### config.mk
export PLATFORM = asap7
export DESIGN_NAME = vga_out_stage_flat
export DESIGN_NICKNAME = d
export VERILOG_FILES = /design/src/rtl/vga_out_stage_if.sv /design/src/rtl/vga_out_stage.sv /design/src/flat_wrapper.sv
export SDC_FILE = /design/constraint.sdc
export NUM_CORES = 1
export LEC_CHECK = 0
export ABC_AREA = 1
export BUFFER_PORTS_ARGS = -buffer_cell BUFx2_ASAP7_75t_R
export CORE_MARGIN = 1
export CORE_UTILIZATION = 50
export CORNER = WC
export CTS_CLUSTER_SIZE = 40
export DETAILED_ROUTE_END_ITERATION = 6
export PLACE_DENSITY = 0.75
export SETUP_SLACK_MARGIN = 40.0
export SYNTH_ARGS = -nofsm -noshare
export SYNTH_HDL_FRONTEND = slang
export SYNTH_SLANG_ARGS = --single-unit
### constraint.sdc
# times in ps, capacitances in fF
create_clock -name clk -period 445 [get_ports clk]
set_input_delay 0 -clock clk [delete_from_list [all_inputs] [get_ports clk]]
set_output_delay 0 -clock clk [all_outputs]
set_load 5 [all_outputs]
### src/rtl/vga_out_stage_if.sv
// ---------------------------------------------------------------------------
// vga_out_stage_if
//
// Pixel-request bus between the VGA output stage and the upstream pixel
// generator. The output stage owns the raster position and publishes it
// every cycle. The generator answers with a 6-bit colour PIX_LATENCY
// cycles later.
//
// Signals
//   x           raster column, 0..H_TOTAL-1          (stage -> generator)
//   y           raster line,   0..V_TOTAL-1          (stage -> generator)
//   active      inside the visible window            (stage -> generator)
//   line_start  first cycle of a line (x==0)         (stage -> generator)
//   frame_start first cycle of a frame (x==0,y==0)   (stage -> generator)
//   vblank      vertical blanking (y >= V_ACTIVE)    (stage -> generator)
//   rgb_in      {R1,R0,G1,G0,B1,B0}                  (generator -> stage)
//
// Modports
//   master : the output stage (drives the raster, consumes colour)
//   slave  : the pixel generator (consumes the raster, drives colour)
// ---------------------------------------------------------------------------
interface vga_out_stage_if;
  logic [9:0] x;
  logic [9:0] y;
  logic       active;
  logic       line_start;
  logic       frame_start;
  logic       vblank;
  logic [5:0] rgb_in;

  modport master (
    output x,
    output y,
    output active,
    output line_start,
    output frame_start,
    output vblank,
    input  rgb_in
  );

  modport slave (
    input  x,
    input  y,
    input  active,
    input  line_start,
    input  frame_start,
    input  vblank,
    output rgb_in
  );
endinterface

### src/rtl/vga_out_stage.sv
// ---------------------------------------------------------------------------
// vga_out_stage
//
// Final video stage. It free-runs a 640x480@60 raster (default timing)
// from the pixel clock and publishes the raster position to the pixel
// generator. It accepts that generator's colour PIX_LATENCY cycles later.
// Sync and blanking are delayed by the same amount, so all three line up.
// Colour is forced to zero outside the visible window. Everything is then
// registered into TinyVGA PMOD pin order on uo_out.
//
// Ports
//   clk     in   1  pixel clock
//   rst     in   1  synchronous reset, active-high
//   pix     --   -  vga_out_stage_if.master (raster out, rgb_in in)
//   uo_out  out  8  [7]=hsync [3]=vsync [0]=R1 [4]=R0 [1]=G1 [5]=G0
//                   [2]=B1 [6]=B0 ; syncs are active-low
//
// Latency: the colour for coordinate (x,y) issued at cycle t appears on
// uo_out from cycle t+PIX_LATENCY+1. Sync and blank edges carry the same
// offset.
// ---------------------------------------------------------------------------
module vga_out_stage #(
  parameter int H_ACTIVE    = 640,
  parameter int H_FP        = 16,
  parameter int H_SYNC      = 96,
  parameter int H_BP        = 48,
  parameter int V_ACTIVE    = 480,
  parameter int V_FP        = 10,
  parameter int V_SYNC      = 2,
  parameter int V_BP        = 33,
  parameter int PIX_LATENCY = 2     // legal 0..4
) (
  input  logic                   clk,
  input  logic                   rst,
  vga_out_stage_if.master        pix,
  output logic [7:0]             uo_out
);

  localparam int H_TOTAL = H_ACTIVE + H_FP + H_SYNC + H_BP;
  localparam int V_TOTAL = V_ACTIVE + V_FP + V_SYNC + V_BP;

  localparam logic [9:0] H_LAST   = 10'(H_TOTAL - 1);
  localparam logic [9:0] V_LAST   = 10'(V_TOTAL - 1);
  localparam logic [9:0] H_VIS    = 10'(H_ACTIVE);
  localparam logic [9:0] V_VIS    = 10'(V_ACTIVE);
  localparam logic [9:0] HS_BEGIN = 10'(H_ACTIVE + H_FP);
  localparam logic [9:0] HS_END   = 10'(H_ACTIVE + H_FP + H_SYNC);
  localparam logic [9:0] VS_BEGIN = 10'(V_ACTIVE + V_FP);
  localparam logic [9:0] VS_END   = 10'(V_ACTIVE + V_FP + V_SYNC);

  // Flags that travel alongside the generator's latency.
  typedef struct packed {
    logic hs;   // active-low hsync
    logic vs;   // active-low vsync
    logic act;  // visible pixel
  } flags_t;

  // Idle value: both syncs released, nothing visible.
  localparam flags_t FLAGS_IDLE = '{hs: 1'b1, vs: 1'b1, act: 1'b0};

  // Reset value of the pin register: syncs released, colour black.
  localparam logic [7:0] UO_IDLE = 8'b1000_1000;

  // Map a sync pair and {R1,R0,G1,G0,B1,B0} colour onto the PMOD pins.
  function automatic logic [7:0] pack_pmod(input logic       hs,
                                           input logic       vs,
                                           input logic [5:0] col);
    logic [7:0] pins;
    pins    = '0;
    pins[7] = hs;
    pins[3] = vs;
    pins[0] = col[5];  // R1
    pins[4] = col[4];  // R0
    pins[1] = col[3];  // G1
    pins[5] = col[2];  // G0
    pins[2] = col[1];  // B1
    pins[6] = col[0];  // B0
    return pins;
  endfunction

  // Blank the colour outside the visible window. The select is explicit,
  // so an unknown colour during blanking never reaches the pins.
  function automatic logic [5:0] blank_colour(input logic       act,
                                              input logic [5:0] rgb);
    return act ? rgb : 6'd0;
  endfunction

  // -------------------------------------------------------------------------
  // Stage p0: raster counters and combinational decodes of the position
  // -------------------------------------------------------------------------
  logic [9:0] r_x;
  logic [9:0] r_y;

  always_ff @(posedge clk) begin
    if (rst) begin
      r_x <= '0;
      r_y <= '0;
    end else if (r_x == H_LAST) begin
      r_x <= '0;
      r_y <= (r_y == V_LAST) ? 10'd0 : r_y + 10'd1;
    end else begin
      r_x <= r_x + 10'd1;
    end
  end

  logic   w_h_vis;
  logic   w_v_vis;
  flags_t w_raw_p0;

  assign w_h_vis      = (r_x < H_VIS);
  assign w_v_vis      = (r_y < V_VIS);
  assign w_raw_p0.hs  = ~((r_x >= HS_BEGIN) && (r_x < HS_END));
  assign w_raw_p0.vs  = ~((r_y >= VS_BEGIN) && (r_y < VS_END));
  assign w_raw_p0.act = w_h_vis && w_v_vis;

  assign pix.x           = r_x;
  assign pix.y           = r_y;
  assign pix.active      = w_raw_p0.act;
  assign pix.line_start  = (r_x == 10'd0);
  assign pix.frame_start = (r_x == 10'd0) && (r_y == 10'd0);
  assign pix.vblank      = ~w_v_vis;

  // -------------------------------------------------------------------------
  // Stage p1: align sync/active with the generator's latency
  // -------------------------------------------------------------------------
  flags_t w_dly_p1;

  generate
    if (PIX_LATENCY == 0) begin : g_no_delay
      // The generator answers combinationally, so the flags need no delay.
      assign w_dly_p1 = w_raw_p0;
    end else begin : g_delay
      flags_t r_dly_p1 [PIX_LATENCY];

      // Reset loads idle flags into every slot. No half-drawn line from
      // before the reset can then reach the pins.
      always_ff @(posedge clk) begin
        if (rst) begin
          for (int i = 0; i < PIX_LATENCY; i++) begin
            r_dly_p1[i] <= FLAGS_IDLE;
          end
        end else begin
          r_dly_p1[0] <= w_raw_p0;
          for (int i = 1; i < PIX_LATENCY; i++) begin
            r_dly_p1[i] <= r_dly_p1[i-1];
          end
        end
      end

      assign w_dly_p1 = r_dly_p1[PIX_LATENCY-1];
    end
  endgenerate

  // -------------------------------------------------------------------------
  // Stage p2: pin register (rgb_in sampled at the same edge as the flags)
  // -------------------------------------------------------------------------
  logic [5:0] w_col_p1;
  logic [7:0] r_uo_p2;

  assign w_col_p1 = blank_colour(w_dly_p1.act, pix.rgb_in);

  always_ff @(posedge clk) begin
    if (rst) begin
      r_uo_p2 <= UO_IDLE;
    end else begin
      r_uo_p2 <= pack_pmod(w_dly_p1.hs, w_dly_p1.vs, w_col_p1);
    end
  end

  assign uo_out = r_uo_p2;

endmodule

### src/flat_wrapper.sv
// flat-port wrapper written by rule: the top's interface ports become plain ports
module vga_out_stage_flat 
#(
  parameter int H_ACTIVE    = 640,
  parameter int H_FP        = 16,
  parameter int H_SYNC      = 96,
  parameter int H_BP        = 48,
  parameter int V_ACTIVE    = 480,
  parameter int V_FP        = 10,
  parameter int V_SYNC      = 2,
  parameter int V_BP        = 33,
  parameter int PIX_LATENCY = 2                  
)
  (clk, rst, uo_out, pix_x, pix_y, pix_active, pix_line_start, pix_frame_start, pix_vblank, pix_rgb_in);
  vga_out_stage_if pix_i ();
  input  logic clk;
  input  logic rst;
  output logic [7:0] uo_out;
  output wire logic [$bits(pix_i.x)-1:0] pix_x;
  output wire logic [$bits(pix_i.y)-1:0] pix_y;
  output wire logic [$bits(pix_i.active)-1:0] pix_active;
  output wire logic [$bits(pix_i.line_start)-1:0] pix_line_start;
  output wire logic [$bits(pix_i.frame_start)-1:0] pix_frame_start;
  output wire logic [$bits(pix_i.vblank)-1:0] pix_vblank;
  input wire logic [$bits(pix_i.rgb_in)-1:0] pix_rgb_in;
  assign pix_x = pix_i.x;
  assign pix_y = pix_i.y;
  assign pix_active = pix_i.active;
  assign pix_line_start = pix_i.line_start;
  assign pix_frame_start = pix_i.frame_start;
  assign pix_vblank = pix_i.vblank;
  assign pix_i.rgb_in = pix_rgb_in;
  vga_out_stage #(.H_ACTIVE(H_ACTIVE), .H_FP(H_FP), .H_SYNC(H_SYNC), .H_BP(H_BP), .V_ACTIVE(V_ACTIVE), .V_FP(V_FP), .V_SYNC(V_SYNC), .V_BP(V_BP), .PIX_LATENCY(PIX_LATENCY)) u_core (.clk(clk), .rst(rst), .pix(pix_i), .uo_out(uo_out));
endmodule
Word-level counts from Yosys, hierarchy flattened
Memory sizes are Yosys's and may differ from the RTL's.
Cells that the tools add are included.
{ "totals": {"regBits": 28, "ram_bits": 6, "in_bits": 8, "out_inout_bits": 32, "word_cells": 35, "mem_count": 1} }
{ "mem_list": {"columns": ["memory", "words", "word_bits", "read_ports", "rd_ports_with_merged_regs", "write_ports", "line_no", "rtl"], "rows": [
  ["u_core.g_delay.r_dly_p1", 2, 3, 2, 0, 2, "vga_out_stage.sv:133", "flags_t r_dly_p1 [PIX_LATENCY];"]
]} }
{ "op_classes": {"addsub": 2, "magnitude_cmp": 6, "eq_ne": 2, "muxes": 6, "bitwise": 6, "n_reduce_logical": 8} }
{ "ops": {"columns": ["op", "n"], "rows": [
  ["10-bit by 1-bit adder with 10-bit output, second input constant", 2],
  ["10-bit == test, second input constant", 2],
  ["10-bit logical NOT", 2],
  ["10-bit less-than comparator, second input constant", 2],
  ["10-bit by 9-bit less-than comparator with 1-bit output, second input constant", 2],
  ["10-bit greater-or-equal comparator, second input constant", 1],
  ["10-bit by 9-bit greater-or-equal comparator with 1-bit output, second input constant", 1],
  ["10-bit 2-to-1 mux", 1],
  ["3-bit 2-to-1 mux", 2],
  ["1-bit logical AND", 4],
  ["1-bit inverter", 4],
  ["2-bit OR reduction", 2],
  ["1-bit 2-to-1 mux", 3],
  ["1-bit OR", 2]
]} }

Longest topological paths before layout
Gate-level depths: netlist of run 1.
{ "depth": {"ltp_word": 4, "depth_mapped": 8, "ltp_nobuf": 7} }

Worst setup path before layout of run 1
No wires, ideal clock.
{ "synth_timing": {"path_type": "register to register", "from": "register u_core.r_x[2], in the netlist u_core.pix.x[2]", "to": "register u_core.r_x[2], in the netlist u_core.pix.x[2]", "setup_time_ps": 29.8, "arrival_ps": 328.6, "required_ps": 415.2, "setup_slack_ps": 86.6, "stages_incl_launch_ff": 6, "n_path_buf": 0, "synth_period_minus_slack_ps": 358.4, "cell_sequence": "DFFHQNx1 > INVx2 > NAND2x2 > NOR3x1 > AOI21x1 > AND3x2"} }
{ "synth_between": {"elab_chain_len": 2, "word_cells_on_any_way": 3, "classes_between": "add/sub: 1; eq/ne: 1; reduce/logical: 1"} }
{ "synth_lines": {"columns": ["item", "line_no", "rtl"], "rows": [
  ["from (decl)", "vga_out_stage.sv:91", "logic [9:0] r_x;"],
  ["from (signal assigned)", "vga_out_stage.sv:102", "r_x <= r_x + 10'd1;"],
  ["parallel branches: the longest is 2 deep, another holds 10-bit by 1-bit adder with 10-bit output", null, null]
]} }
Parallel ways; which one is timed is not known.
A chain may end at the register's enable or synchronous reset.

Worst setup path after layout of run 1
{ "layout_timing": {"from": "register u_core.r_y[7], in the netlist u_core.pix.y[7]", "to": "output pix_active"} }
{ "layout_between": {"elab_chain_len": 2} }
{ "layout_lines": {"columns": ["item", "line_no", "rtl"], "rows": [
  ["from (decl)", "vga_out_stage.sv:92", "logic [9:0] r_y;"],
  ["from (signal assigned)", "vga_out_stage.sv:100", "r_y <= (r_y == V_LAST) ? 10'd0 : r_y + 10'd1;"],
  ["10-bit by 9-bit less-than comparator with 1-bit output", "vga_out_stage.sv:111", "assign w_v_vis = (r_y < V_VIS);"],
  ["1-bit logical AND", "vga_out_stage.sv:114", "assign w_raw_p0.act = w_h_vis && w_v_vis;"],
  ["to (decl)", "flat_wrapper.sv:21", "output wire logic [$bits(pix_i.active)-1:0] pix_active;"]
]} }
Every way passes these cells.

==> insert_results.sql, run 1 <==
INSERT INTO impl_metrics (metric_group, metric, value, unit) VALUES
('floorplan', 'die_x', '9.18', 'um'),
('synthesis', 'yosys_most_used_dff', 'DFFHQNx1', ''),
('power', 'share_seq_of_total_power', '0.560', ''),
('setup_path', 'critPathCaptureType', 'output port', ''),
('global_route', 'grt_start_max_net_pins', '14', ''),
('setup_path', 'timing_worst_setup_path_type', 'flip-flop to output port', ''),
('placement', 'final_hpwl_dp', '319', 'um'),
('sta', 'grt_setup_unrepaired', 'no', ''),
('finish', 'multi_input_comb_area', '13.5', 'um2'),
('clock_network', 'tritoncts.num_buffers', '5', ''),
('sta', 'maxSlewViolCount', '0', ''),
('global_route', 'grt.overflow.total', '0', ''),
('finish', 'diodes', '0', ''),
('clock_network', 'cts_buffer_depth', '2', ''),
('sta', 'timing.final.hold_violations', '0', ''),
('finish', 'layout.cells.most_common_list', 'BUFx2, NAND2x1, DFFHQNx1, INVx1, NOR2x1', ''),
('power', 'vdd_ir_drop_max', '887', 'uV'),
('sta', 'fin_skew', '6.94', 'ps'),
('min_path', 'hold_path.class', 'input port to flip-flop', ''),
('routing', 'wire_per_inst', '1.32', 'um'),
('setup_path', 'critPathArrivalTime', '383', 'ps'),
('power', 'pwr_dens', '4010', 'nW/um2'),
('setup_path', 'crit_chain', 'NOR2x1 -> NAND3x1 -> AND2x2 -> AND3x4 -> BUFx2', ''),
('sta', 'fmax', '2610', 'MHz'),
('synthesis', 'yosysSeqAreaShare', '0.384', ''),
('setup_path', 'worst_ep_required_time', '445', 'ps'),
('setup_path', 'timing.critical_path.from_type', 'flip-flop', ''),
('finish', 'regArea', '9.93', 'um2'),
('clock_network', 'cts_tree', 'built', ''),
('power', 'power.share.clock', '0.341', ''),
('floorplan', 'die_h', '9.18', 'um'),
('setup_path', 'maximum_net_fanout_on_the_critical_path', '3', ''),
('sta', 'worst_pin_slew', '161', 'ps'),
('floorplan', 'pin_count', '40', ''),
('floorplan', 'initial_core_util', '0.515', ''),
('floorplan', 'design.core.area', '50.0', 'um2'),
('power', 'comb_power_share', '0.099', ''),
('synthesis', 'netlist_instances', '205', ''),
('routing', 'post_drt_via_cell_ratio', '5.44', ''),
('sta', 'min_period', '383', 'ps'),
('clock_network', 'clk-insertion-delay-late', '77', 'ps'),
('synthesis', 'yosysWarningCount', '1', ''),
('sta', 'final.period_utilization', '0.861', ''),
('global_route', 'number_of_global_route_vias_before_repair', '1683', ''),
('finish', 'area.growth.synth_to_final', '25.5', '%'),
('synthesis', 'synth_fp_nets', '213', ''),
('synthesis', 'synth-seq-cells', '34', ''),
('setup_path', 'max_stage_delay', '104', 'ps'),
('routing', 'drc_errors', '0', ''),
('clock_network', 'cts-htree-levels', '2', ''),
('synthesis', 'async_reset_ff_frac', '0', ''),
('sta', 'fin_tns_setup', '0', 'ps'),
('routing', 'firstDrtPassIters', '2', ''),
('finish', 'final_nets', '280', ''),
('power', 'finalPower', '130', 'uW'),
('sta', 'setup_viol', '0', ''),
('power', 'p_int', '98.2', 'uW'),
('placement', 'place.detailed.instances', '291', ''),
('run', 'max_cap_violations', '0', ''),
('routing', 'route.final.wire_length', '430', 'um'),
('routing', 'drt.antenna.violating_nets', '0', ''),
('routing', 'num_vias', '1768', ''),
('sta', 'worst_slew_margin_rel', '0.497', ''),
('power', 'total_switching_power', '31.2', 'uW'),
('routing', 'count_of_routing_violations_after_the_opening_detailed_route_iteration', '13', ''),
('synthesis', 'yosysUniqueCellTypes', '27', ''),
('finish', 'layoutNonFillerInstCount', '325', ''),
('power', 'static-leakage-power', '0.423', 'uW'),
('power', 'power.switching_fraction', '0.240', ''),
('floorplan', 'std_cell_rows', '26', ''),
('setup_path', 'worst_path_max_delay_cell', 'DFFHQNx1', ''),
('clock_network', 'numClockSinks', '34', ''),
('synthesis', 'synth_area', '25.8', 'um2'),
('finish', 'layout.filler_cells', '295', ''),
('clock_network', 'cts_root_buf', 'BUFx2', ''),
('finish', 'mostFrequentLayoutCell', 'BUFx2', ''),
('finish', 'final_layout_size_suffix_gt1_frac', '0.377', ''),
('clock_network', 'clk_pin_slew_worst_paths', '47', 'ps'),
('placement', 'portBuffers', '39', ''),
('global_route', 'grt_total_usage', '0.0666', ''),
('outcome', 'outcome', 'complete, no violations', ''),
('global_route', 'grt_pass1_wl', '723', 'um'),
('placement', 'place_congestion', '0.500', ''),
('synthesis', 'avgSynthCellArea', '0.126', 'um2'),
('floorplan', 'die_area', '84.3', 'um2');
[cell type report]
cell class,instances,area share
Inverter,39,0.0577
Timing Repair Buffer,65,0.147
Tap cell,52,0.0468
Multi-Input combinational cell,127,0.418
Clock buffer,8,0.0234
Sequential cell,34,0.307
[cell families (layout without fill, tap and decap cells)]
| kind of cell | count (synthesis) | in the layout | synth area share |
|---|---|---|---|
| and+or+nand+nor | 102 | 102 | 0.406 |
| buffers and inverters | 44 | 112 | 0.0904 |
| DFF | 34 | 34 | 0.384 |
| AOI/OAI and AO/OA | 20 | 20 | 0.0876 |
| xor gates and xnor gates | 5 | 5 | 0.0311 |
[power groups by stage]
stage	logic (uW)	clock network, uW	registers, uW
after floorplan	7.80	0	75.6
after global placement	10.7	0	75.7
after detailed placement	10.7	0	75.7
after CTS	12.8	45.0	72.7
after global routing	13.5	47.1	72.7
final	12.8	44.3	72.7
[Yosys cell counts, types with 4 or more instances]
cell type,instances,share of area
NAND2x1,36,0.12
DFFHQNx1,34,0.38
OAI21x1,4,0.018
NOR3x1,6,0.037
XOR2x2,5,0.031
INVx2,5,0.011
INVx1,31,0.053
AND2x2,5,0.017
AND3x1,8,0.027
NOR2x1,24,0.081
AOI21x1,13,0.059
NAND3x1,4,0.025
OR3x1,4,0.014
AND3x2,4,0.016
[routing by layer]
layer / GRT usage / vias to the layer above / wire [um]
M2: 0.152 / 919 / 186
M6: 0 / 0 / 0
M4: 0.0278 / 22 / 27
M1: - / 762 / -
M5: 0.0255 / 0 / 17
M3: 0.120 / 65 / 199
M7: 0 / - / 0
[metrics by stage]
step	setup WS [ps]	util	hold slack (ps)	instance area [um2]
floorplan	86.6	-	4.95	25.8
global placement	74.5	0.593	31.2	29.7
detailed placement	69.9	0.593	31.5	29.7
CTS	58.8	0.645	1.24	32.3
global route	43.9	0.647	15.3	32.4
finish	61.8	0.647	20.4	32.4
[flip-flops by register name, indices dropped and copies added (netlist names)]
register	cells
u_core.pix.x	10
u_core.pix.y	10
u_core.g_delay.r_dly_p1	6
u_core.uo_out	8
[final timing paths]
check,cells past startpoint,slack (ps),start,endpoint
max,5,62,u_core.pix.y[7]$_SDFFE_PP0P_,pix_active
min,5,20,pix_rgb_in[2],u_core.uo_out[5]$_SDFF_PP0_
max reg2reg,6,66,u_core.pix.x[0]$_SDFF_PP0_,u_core.pix.y[0]$_SDFFE_PP0P_
min reg2reg,1,61,u_core.g_delay.r_dly_p1[0][4]$_SDFF_PP1_,u_core.uo_out[3]$_SDFF_PP1_
[critical path: cells and delay by family, from the launching register on]
| family | cells | cell delay (ps) |
|---|---|---|
| buffers and inverters | 1 | 42 |
| flip-flops | 1 | 104 |
| AND/OR/NAND/NOR | 4 | 161 |
[repair_timing]
item	in CTS	in global routing
hold buffers	21	1
resized for setup	1	0
hold endpoints to repair	14	1
setup endpoints to repair	2	0
setup buffers	4	0
Note: power is estimated with default switching activity, not from simulation.
==> run 2: changes to the inputs <==
--- a/config.mk
+++ b/config.mk
@@ -5,14 +5,15 @@
 export SDC_FILE = /design/constraint.sdc
 export NUM_CORES = 1
 export LEC_CHECK = 0
-export ABC_AREA = 1
+export ABC_AREA = 0
 export BUFFER_PORTS_ARGS = -buffer_cell BUFx2_ASAP7_75t_R
+export CAP_MARGIN = 0
 export CORE_MARGIN = 1
 export CORE_UTILIZATION = 50
 export CORNER = WC
 export CTS_CLUSTER_SIZE = 40
 export DETAILED_ROUTE_END_ITERATION = 6
-export PLACE_DENSITY = 0.75
+export PLACE_DENSITY = 0.76
 export SETUP_SLACK_MARGIN = 40.0
 export SYNTH_ARGS = -nofsm -noshare
 export SYNTH_HDL_FRONTEND = slang
==> insert_results.sql, run 2 <==
INSERT INTO impl_metrics (metric_group, metric, value, unit) VALUES
('finish', 'final_core_utilization', '0.690', ''),
('setup_path', 'critical_path.endpoint', 'u_core.pix.y[2]$_SDFFE_PP0P_', ''),
('min_path', 'hold_path.class', 'input port to flip-flop', ''),
('routing', 'num_vias', '1701', ''),
('finish', 'fin_area', '29.4', 'um2'),
('setup_path', 'r2r_setup_slack', '41', 'ps'),
('power', 'p_int', '97.0', 'uW'),
('global_route', 'grt_total_usage', '0.0734', ''),
('synthesis', 'post-synth-top-count-cell', 'DFFHQNx1', ''),
('clock_network', 'cts_tree', 'built', ''),
('sta', 'fin_skew', '7.60', 'ps'),
('power', 'finalPower', '127', 'uW'),
('routing', 'post_drt_via_cell_ratio', '5.73', ''),
('finish', 'mostFrequentLayoutCell', 'BUFx2', ''),
('sta', 'setup_viol', '0', ''),
('synthesis', 'synth_fp_nets', '179', ''),
('synthesis', 'netlist.top_cell.by_area', 'DFFHQNx1', ''),
('power', 'pwr_dens', '4330', 'nW/um2'),
('synthesis', 'synth_simple_gate_area_frac', '0.300', ''),
('floorplan', 'die_x', '8.66', 'um'),
('finish', 'final_nets', '256', ''),
('sta', 'worst_pin_slew', '194', 'ps'),
('power', 'vdd_ir_drop_max', '1230', 'uV'),
('setup_path', 'r2r.worst_path.cells', '6', ''),
('power', 'power.switching_fraction', '0.235', ''),
('global_route', 'grt.overflow.total', '0', ''),
('synthesis', 'yosys_most_used_dff', 'DFFHQNx1', ''),
('floorplan', 'initial_core_util', '0.520', ''),
('setup_path', 'critical_path.reg2reg.startpoint', 'u_core.pix.x[4]$_SDFF_PP0_', ''),
('global_route', 'number_of_global_route_vias_before_repair', '1657', ''),
('synthesis', 'synth_common_cells', 'DFFHQNx1, INVx1, AND2x2', ''),
('placement', 'portBuffers', '39', ''),
('run', 'max_cap_violations', '0', ''),
('synthesis', 'ys_top_cells_by_area', 'DFFHQNx1, INVx1, AND2x2, AND3x1, NAND2x1', ''),
('finish', 'final_layout_size_suffix_gt1_frac', '0.522', ''),
('sta', 'worst_slew_margin_rel', '0.395', ''),
('sta', 'min_period', '404', 'ps'),
('floorplan', 'die_area', '75.0', 'um2'),
('sta', 'setup_slack', '41.3', 'ps'),
('routing', 'firstDrtPassIters', '2', ''),
('sta', 'fin_tns_setup', '0', 'ps'),
('placement', 'final_hpwl_dp', '315', 'um'),
('synthesis', 'post-synth-top-area-fraction', '0.447', ''),
('power', 'share_seq_of_total_power', '0.568', ''),
('routing', 'drt.antenna.violating_nets', '0', ''),
('finish', 'diodes', '0', ''),
('setup_path', 'worst_ep_required_time', '498', 'ps'),
('power', 'total_switching_power', '29.9', 'uW'),
('floorplan', 'std_cell_rows', '24', ''),
('clock_network', 'clk-insertion-delay-late', '76', 'ps'),
('setup_path', 'critPathArrivalTime', '457', 'ps'),
('synthesis', 'yosysWarningCount', '1', ''),
('synthesis', 'yosysSeqAreaShare', '0.447', ''),
('sta', 'timing.final.hold_violations', '0', ''),
('setup_path', 'maximum_net_fanout_on_the_critical_path', '5', ''),
('synthesis', 'synth_area', '22.2', 'um2'),
('synthesis', 'yosys.area_share.xor_xnor', '0.0289', ''),
('synthesis', 'avgSynthCellArea', '0.130', 'um2'),
('global_route', 'grt_start_max_net_pins', '20', ''),
('sta', 'grt_setup_unrepaired', 'yes', ''),
('clock_network', 'cts-htree-levels', '2', ''),
('clock_network', 'tritoncts.num_buffers', '5', ''),
('synthesis', 'synth-compound-area-share', '0.121', ''),
('power', 'comb_power_share', '0.110', ''),
('sta', 'final.period_utilization', '0.907', ''),
('clock_network', 'clk_pin_slew_worst_paths', '49', 'ps'),
('synthesis', 'synth_adder_area_share', '0', ''),
('routing', 'drc_errors', '0', ''),
('sta', 'maxSlewViolCount', '0', ''),
('placement', 'detailed_place.area', '26.1', 'um2'),
('setup_path', 'r2r-end', 'u_core.pix.y[2]$_SDFFE_PP0P_', ''),
('setup_path', 'timing.critical_path.from_type', 'flip-flop', ''),
('setup_path', 'timing_worst_setup_path_type', 'flip-flop to flip-flop', ''),
('clock_network', 'numClockSinks', '34', ''),
('synthesis', 'async_reset_ff_frac', '0', ''),
('power', 'static-leakage-power', '0.421', 'uW'),
('floorplan', 'die_h', '8.66', 'um'),
('clock_network', 'cts_buffer_depth', '2', ''),
('finish', 'area.growth.synth_to_final', '32.7', '%'),
('synthesis', 'yosysUniqueCellTypes', '28', ''),
('outcome', 'outcome', 'complete, no violations', ''),
('setup_path', 'critPathCaptureType', 'flip-flop', ''),
('placement', 'placement.setup.worst_slack', '43.6', 'ps'),
('sta', 'fmax', '2480', 'MHz'),
('clock_network', 'cts_root_buf', 'BUFx2', ''),
('routing', 'count_of_routing_violations_after_the_opening_detailed_route_iteration', '39', ''),
('placement', 'place_congestion', '0.504', ''),
('floorplan', 'pin_count', '40', ''),
('routing', 'route.final.wire_length', '436', 'um'),
('finish', 'layout.cells.most_common_list', 'BUFx2, DFFHQNx1, INVx1, AND2x2, AND3x1', ''),
('synthesis', 'synth-seq-cells', '34', ''),
('synthesis', 'synth_comb_area_leader', 'simple AND/OR/NAND/NOR gates', ''),
('global_route', 'grt_pass1_wl', '714', 'um'),
('routing', 'wire_per_inst', '1.47', 'um'),
('floorplan', 'design.core.area', '42.7', 'um2'),
('setup_path', 'critical_path.startpoint', 'u_core.pix.x[4]$_SDFF_PP0_', ''),
('power', 'power.share.clock', '0.322', ''),
('synthesis', 'netlist_instances', '171', '');
==> run 2: changes by cell type after synthesis, sizes merged, moves of 8 or more <==
cell	before	now
NAND2	38	11
NOR2	25	2
AOI21	13	0
AND2	5	14
INV	39	31
==> run 2: worst min path at each step <==
stage / start / cells after the start / end / slack (ps)
global placement: rst / 2 / u_core.g_delay.r_dly_p1[0][3]$_SDFF_PP0_ / 32
finish: rst / 4 / u_core.uo_out[0]$_SDFF_PP0_ / 10
global route: rst / 3 / u_core.g_delay.r_dly_p1[0][1]$_SDFF_PP1_ / 7
detailed placement: rst / 2 / u_core.g_delay.r_dly_p1[0][3]$_SDFF_PP0_ / 33
floorplan: rst / 1 / u_core.g_delay.r_dly_p1[0][3]$_SDFF_PP0_ / -7
CTS: pix_rgb_in[0] / 4 / u_core.uo_out[6]$_SDFF_PP0_ / 0.05
==> run 2: power groups by stage <==
stage / Sequential (uW) / Combinational, uW / Clock [uW]
finish: 72.3 / 14.0 / 41.0
global placement: 75.4 / 11.0 / 0
CTS: 72.4 / 13.3 / 41.5
detailed placement: 75.4 / 11.2 / 0
floorplan: 75.7 / 7.17 / 0
global route: 72.4 / 14.5 / 43.4
==> run 2: area by class of cell <==
class / count / area, um2
fill: 207 / 13.3
inverter: 31 / 1.36
sequential: 34 / 9.91
timing repair buffer: 80 / 5.90
tap: 48 / 1.40
clock buffer: 8 / 0.714
multi-input combinational: 96 / 10.1
==> run 2: cells by family (layout without fill, tap and decap cells) <==
family | after synthesis | count (layout)
flip-flops | 34 | 34
buffers and inverters | 41 | 119
AO/OA/AOI/OAI | 24 | 24
AND/OR/NAND/NOR | 68 | 68
XOR/XNOR | 4 | 4
==> run 2: repair_timing <==
| item | 4_1_cts | 5_1_grt |
|---|---|---|
| gates resized for setup | 2 | 3 |
| endpoints found under the setup margin | 3 | 5 |
| pin swaps | 4 | 5 |
| setup buffers | 7 | 4 |
| hold buffers | 18 | 3 |
| hold endpoints to repair | 8 | 3 |
==> run 2: per-layer routing <==
layer | track usage | vias to the layer above | wire [um]
M6 | 0 | 0 | 0
M3 | 0.151 | 90 | 224
M2 | 0.149 | 874 | 160
M5 | 0.0291 | 0 | 18
M1 | - | 711 | -
M4 | 0.0267 | 26 | 34
M7 | 0 | - | 0
==> run 2: critical path: stages, from the launching register on <==
cell	delay [ps]
DFFHQNx1	90
BUFx2	36
OR5x1	85
BUFx3	40
NOR3x1	31
AND4x1	57
OA31x2	41
==> run 2: stage by stage <==
| step | instances | hold slack (ps) |
|---|---|---|
| after floorplan | 171 | -7.24 |
| after global placement | 257 | 31.9 |
| after detailed placement | 257 | 32.6 |
| after CTS | 290 | 0.0524 |
| after global routing | 297 | 7.31 |
| final | 297 | 9.65 |
==> run 3: changes to the inputs <==
--- a/config.mk
+++ b/config.mk
@@ -6,14 +6,16 @@
 export NUM_CORES = 1
 export LEC_CHECK = 0
 export ABC_AREA = 0
-export BUFFER_PORTS_ARGS = -buffer_cell BUFx2_ASAP7_75t_R
 export CAP_MARGIN = 0
+export CELL_PAD_IN_SITES_DETAIL_PLACEMENT = 0
+export CELL_PAD_IN_SITES_GLOBAL_PLACEMENT = 2
 export CORE_MARGIN = 1
-export CORE_UTILIZATION = 50
+export CORE_UTILIZATION = 39
 export CORNER = WC
 export CTS_CLUSTER_SIZE = 40
 export DETAILED_ROUTE_END_ITERATION = 6
-export PLACE_DENSITY = 0.76
+export DONT_BUFFER_PORTS = 1
+export PLACE_DENSITY_LB_ADDON = 0.1
 export SETUP_SLACK_MARGIN = 40.0
 export SYNTH_ARGS = -nofsm -noshare
 export SYNTH_HDL_FRONTEND = slang
==> insert_results.sql, run 3 (synthesis gave the netlist of run 2 again) <==
INSERT INTO impl_metrics (metric_group, metric, value, unit) VALUES
('outcome', 'outcome', 'complete, but fails checks', ''),
('outcome', 'violations_in_the_final_reports', 'hold timing', ''),
('clock_network', 'cts_tree', 'built', ''),
('power', 'total_switching_power', '33.8', 'uW'),
('floorplan', 'std_cell_rows', '27', ''),
('setup_path', 'worst_ep_required_time', '445', 'ps'),
('routing', 'm2_length', '170', 'um'),
('global_route', 'globalRoutem3Util', '0.126', ''),
('power', 'share_seq_of_total_power', '0.462', ''),
('sta', 'fin_tns_setup', '0', 'ps'),
('sta', 'final.period_utilization', '0.892', ''),
('sta', 'maxSlewViolCount', '0', ''),
('routing', 'num_vias', '1602', ''),
('finish', 'final_nets', '228', ''),
('global_route', 'grt_pass1_wl', '724', 'um'),
('global_route', 'grt.overflow.total', '0', ''),
('sta', 'worst_pin_slew', '264', 'ps'),
('finish', 'layout.cells.most_common_list', 'BUFx2, DFFHQNx1, INVx1, AND2x2, AND3x1', ''),
('floorplan', 'design.core.area', '54.7', 'um2'),
('finish', 'mostFrequentLayoutCell', 'BUFx2', ''),
('power', 'comb_power_share', '0.079', ''),
('setup_path', 'critPathArrivalTime', '397', 'ps'),
('power', 'power.share.clock', '0.460', ''),
('setup_path', 'timing.critical_path.mode_cell', 'AND5x2', ''),
('global_route', 'grt_use_m2', '0.131', ''),
('sta', 'min_period', '397', 'ps'),
('clock_network', 'cts_buffer_depth', '2', ''),
('clock_network', 'cts_root_buf', 'BUFx2', ''),
('placement', 'detailed_place.area', '23.8', 'um2'),
('routing', 'routed-wl-m4', '47', 'um'),
('floorplan', 'initial_core_util', '0.406', ''),
('sta', 'setup_viol', '0', ''),
('power', 'power.switching_fraction', '0.216', ''),
('routing', 'firstDrtPassIters', '3', ''),
('run', 'max_cap_violations', '0', ''),
('power', 'static-leakage-power', '0.384', 'uW'),
('global_route', 'm4_usage', '0.0345', ''),
('placement', 'place_congestion', '0.502', ''),
('setup_path', 'timing.critical_path.from_type', 'flip-flop', ''),
('setup_path', 'max_stage_delay', '91', 'ps'),
('global_route', 'grt-busiest-layer', 'M2', ''),
('setup_path', 'timing_worst_setup_path_type', 'flip-flop to output port', ''),
('sta', 'fin_skew', '9.47', 'ps'),
('routing', 'wire_per_inst', '1.62', 'um'),
('finish', 'area.growth.synth_to_final', '26.9', '%'),
('power', 'p_int', '122', 'uW'),
('power', 'pwr_dens', '5550', 'nW/um2'),
('power', 'finalPower', '156', 'uW'),
('power', 'vdd_ir_drop_max', '1290', 'uV'),
('routing', 'drt.antenna.violating_nets', '0', ''),
('sta', 'grt_setup_unrepaired', 'yes', ''),
('floorplan', 'die_h', '9.54', 'um'),
('setup_path', 'critPathCaptureType', 'output port', ''),
('clock_network', 'clk-insertion-delay-late', '81', 'ps'),
('setup_path', 'crit_chain', 'BUFx3 -> AND5x2 -> AND5x2 -> AND4x2', ''),
('global_route', 'grt_start_max_net_pins', '24', ''),
('sta', 'worst_slew_margin_rel', '0.174', ''),
('floorplan', 'die_x', '9.54', 'um'),
('routing', 'route.final.wire_length', '446', 'um'),
('global_route', 'grt_total_usage', '0.0646', ''),
('sta', 'final.hold.worst_slack', '-0.713', 'ps'),
('finish', 'final_layout_size_suffix_gt1_frac', '0.480', ''),
('floorplan', 'pin_count', '40', ''),
('clock_network', 'cts-htree-levels', '2', ''),
('sta', 'timing.final.hold_violations', '2', ''),
('finish', 'fin_area', '28.2', 'um2'),
('global_route', 'number_of_global_route_vias_before_repair', '1546', ''),
('routing', 'length_of_routed_m3_wiring', '206', 'um'),
('clock_network', 'clk_pin_slew_worst_paths', '58', 'ps'),
('setup_path', 'maximum_net_fanout_on_the_critical_path', '4', ''),
('placement', 'final_hpwl_dp', '305', 'um'),
('setup_path', 'worst_path_max_delay_cell', 'DFFHQNx1', ''),
('placement', 'portBuffers', '0', ''),
('sta', 'fmax', '2520', 'MHz'),
('routing', 'post_drt_via_cell_ratio', '5.83', ''),
('routing', 'drc_errors', '0', ''),
('clock_network', 'numClockSinks', '34', ''),
('floorplan', 'die_area', '91.1', 'um2'),
('clock_network', 'tritoncts.num_buffers', '5', ''),
('min_path', 'hold_path.class', 'input port to flip-flop', ''),
('finish', 'diodes', '0', ''),
('routing', 'count_of_routing_violations_after_the_opening_detailed_route_iteration', '33', '');
==> run 3: critical path, delay by kind of cell (launching register included) <==
| kind | cells | cell delay, ps |
|---|---|---|
| and+or+nand+nor | 3 | 187 |
| DFF | 1 | 91 |
| buffers and inverters | 1 | 37 |
==> run 3: power groups by stage <==
stage | combinational [uW] | sequential (uW) | clock, uW
6_report | 12.3 | 72.3 | 71.9
2_1_floorplan | 7.17 | 75.7 | 0
3_5_place_dp | 9.08 | 75.3 | 0
3_3_place_gp | 9.09 | 75.3 | 0
5_1_grt | 12.9 | 72.4 | 74.6
4_1_cts | 12.3 | 72.3 | 72.3
==> run 3: repair_timing <==
action / CTS / global route
hold buffers: 28 / 1
endpoints found under the setup margin: 2 / 9
pin swaps: 4 / 4
setup buffers: 8 / 2
gates resized for setup: 5 / 1
endpoints found under the hold margin: 9 / 2
==> run 3: layout make-up <==
type / instances / area [um2]
Clock buffer: 7 / 1.24
Sequential cell: 34 / 9.91
Multi-Input combinational cell: 96 / 10.2
Tap cell: 54 / 1.57
Inverter: 31 / 1.39
Timing Repair Buffer: 52 / 3.81
Fill cell: 288 / 26.6
Clock inverter: 1 / 0.0729
==> run 3: path summary, 6_finish.rpt <==
check             cells after the start                                  endpoint                                startpoint  slack [ps]
hold reg to reg                       1  u_core.g_delay.r_dly_p1[0][5]$_SDFF_PP1_  u_core.g_delay.r_dly_p1[0][2]$_SDFF_PP1_          62
setup / recovery                      4                           pix_frame_start                u_core.pix.x[4]$_SDFF_PP0_          48
hold / removal                        2                u_core.pix.x[2]$_SDFF_PP0_                                       rst        -0.7
setup reg to reg                      4              u_core.pix.y[5]$_SDFFE_PP0P_                u_core.pix.x[4]$_SDFF_PP0_          50
==> run 3: routing by layer <==
| metal | share of wire | up-vias |
|---|---|---|
| M4 | 0.11 | 24 |
| M3 | 0.46 | 93 |
| M6 | 0 | 0 |
| M7 | 0 | - |
| M1 | - | 655 |
| M5 | 0.049 | 0 |
| M2 | 0.38 | 830 |
==> run 3: per-stage QoR <==
step                cells  setup WS [ps]  utilization
floorplan             171           53.8            -
global placement      228           60.4        0.434
detailed placement    228           53.6        0.434
CTS                   272           41.8        0.511
global route          275           33.3        0.515
finish                275           47.9        0.515
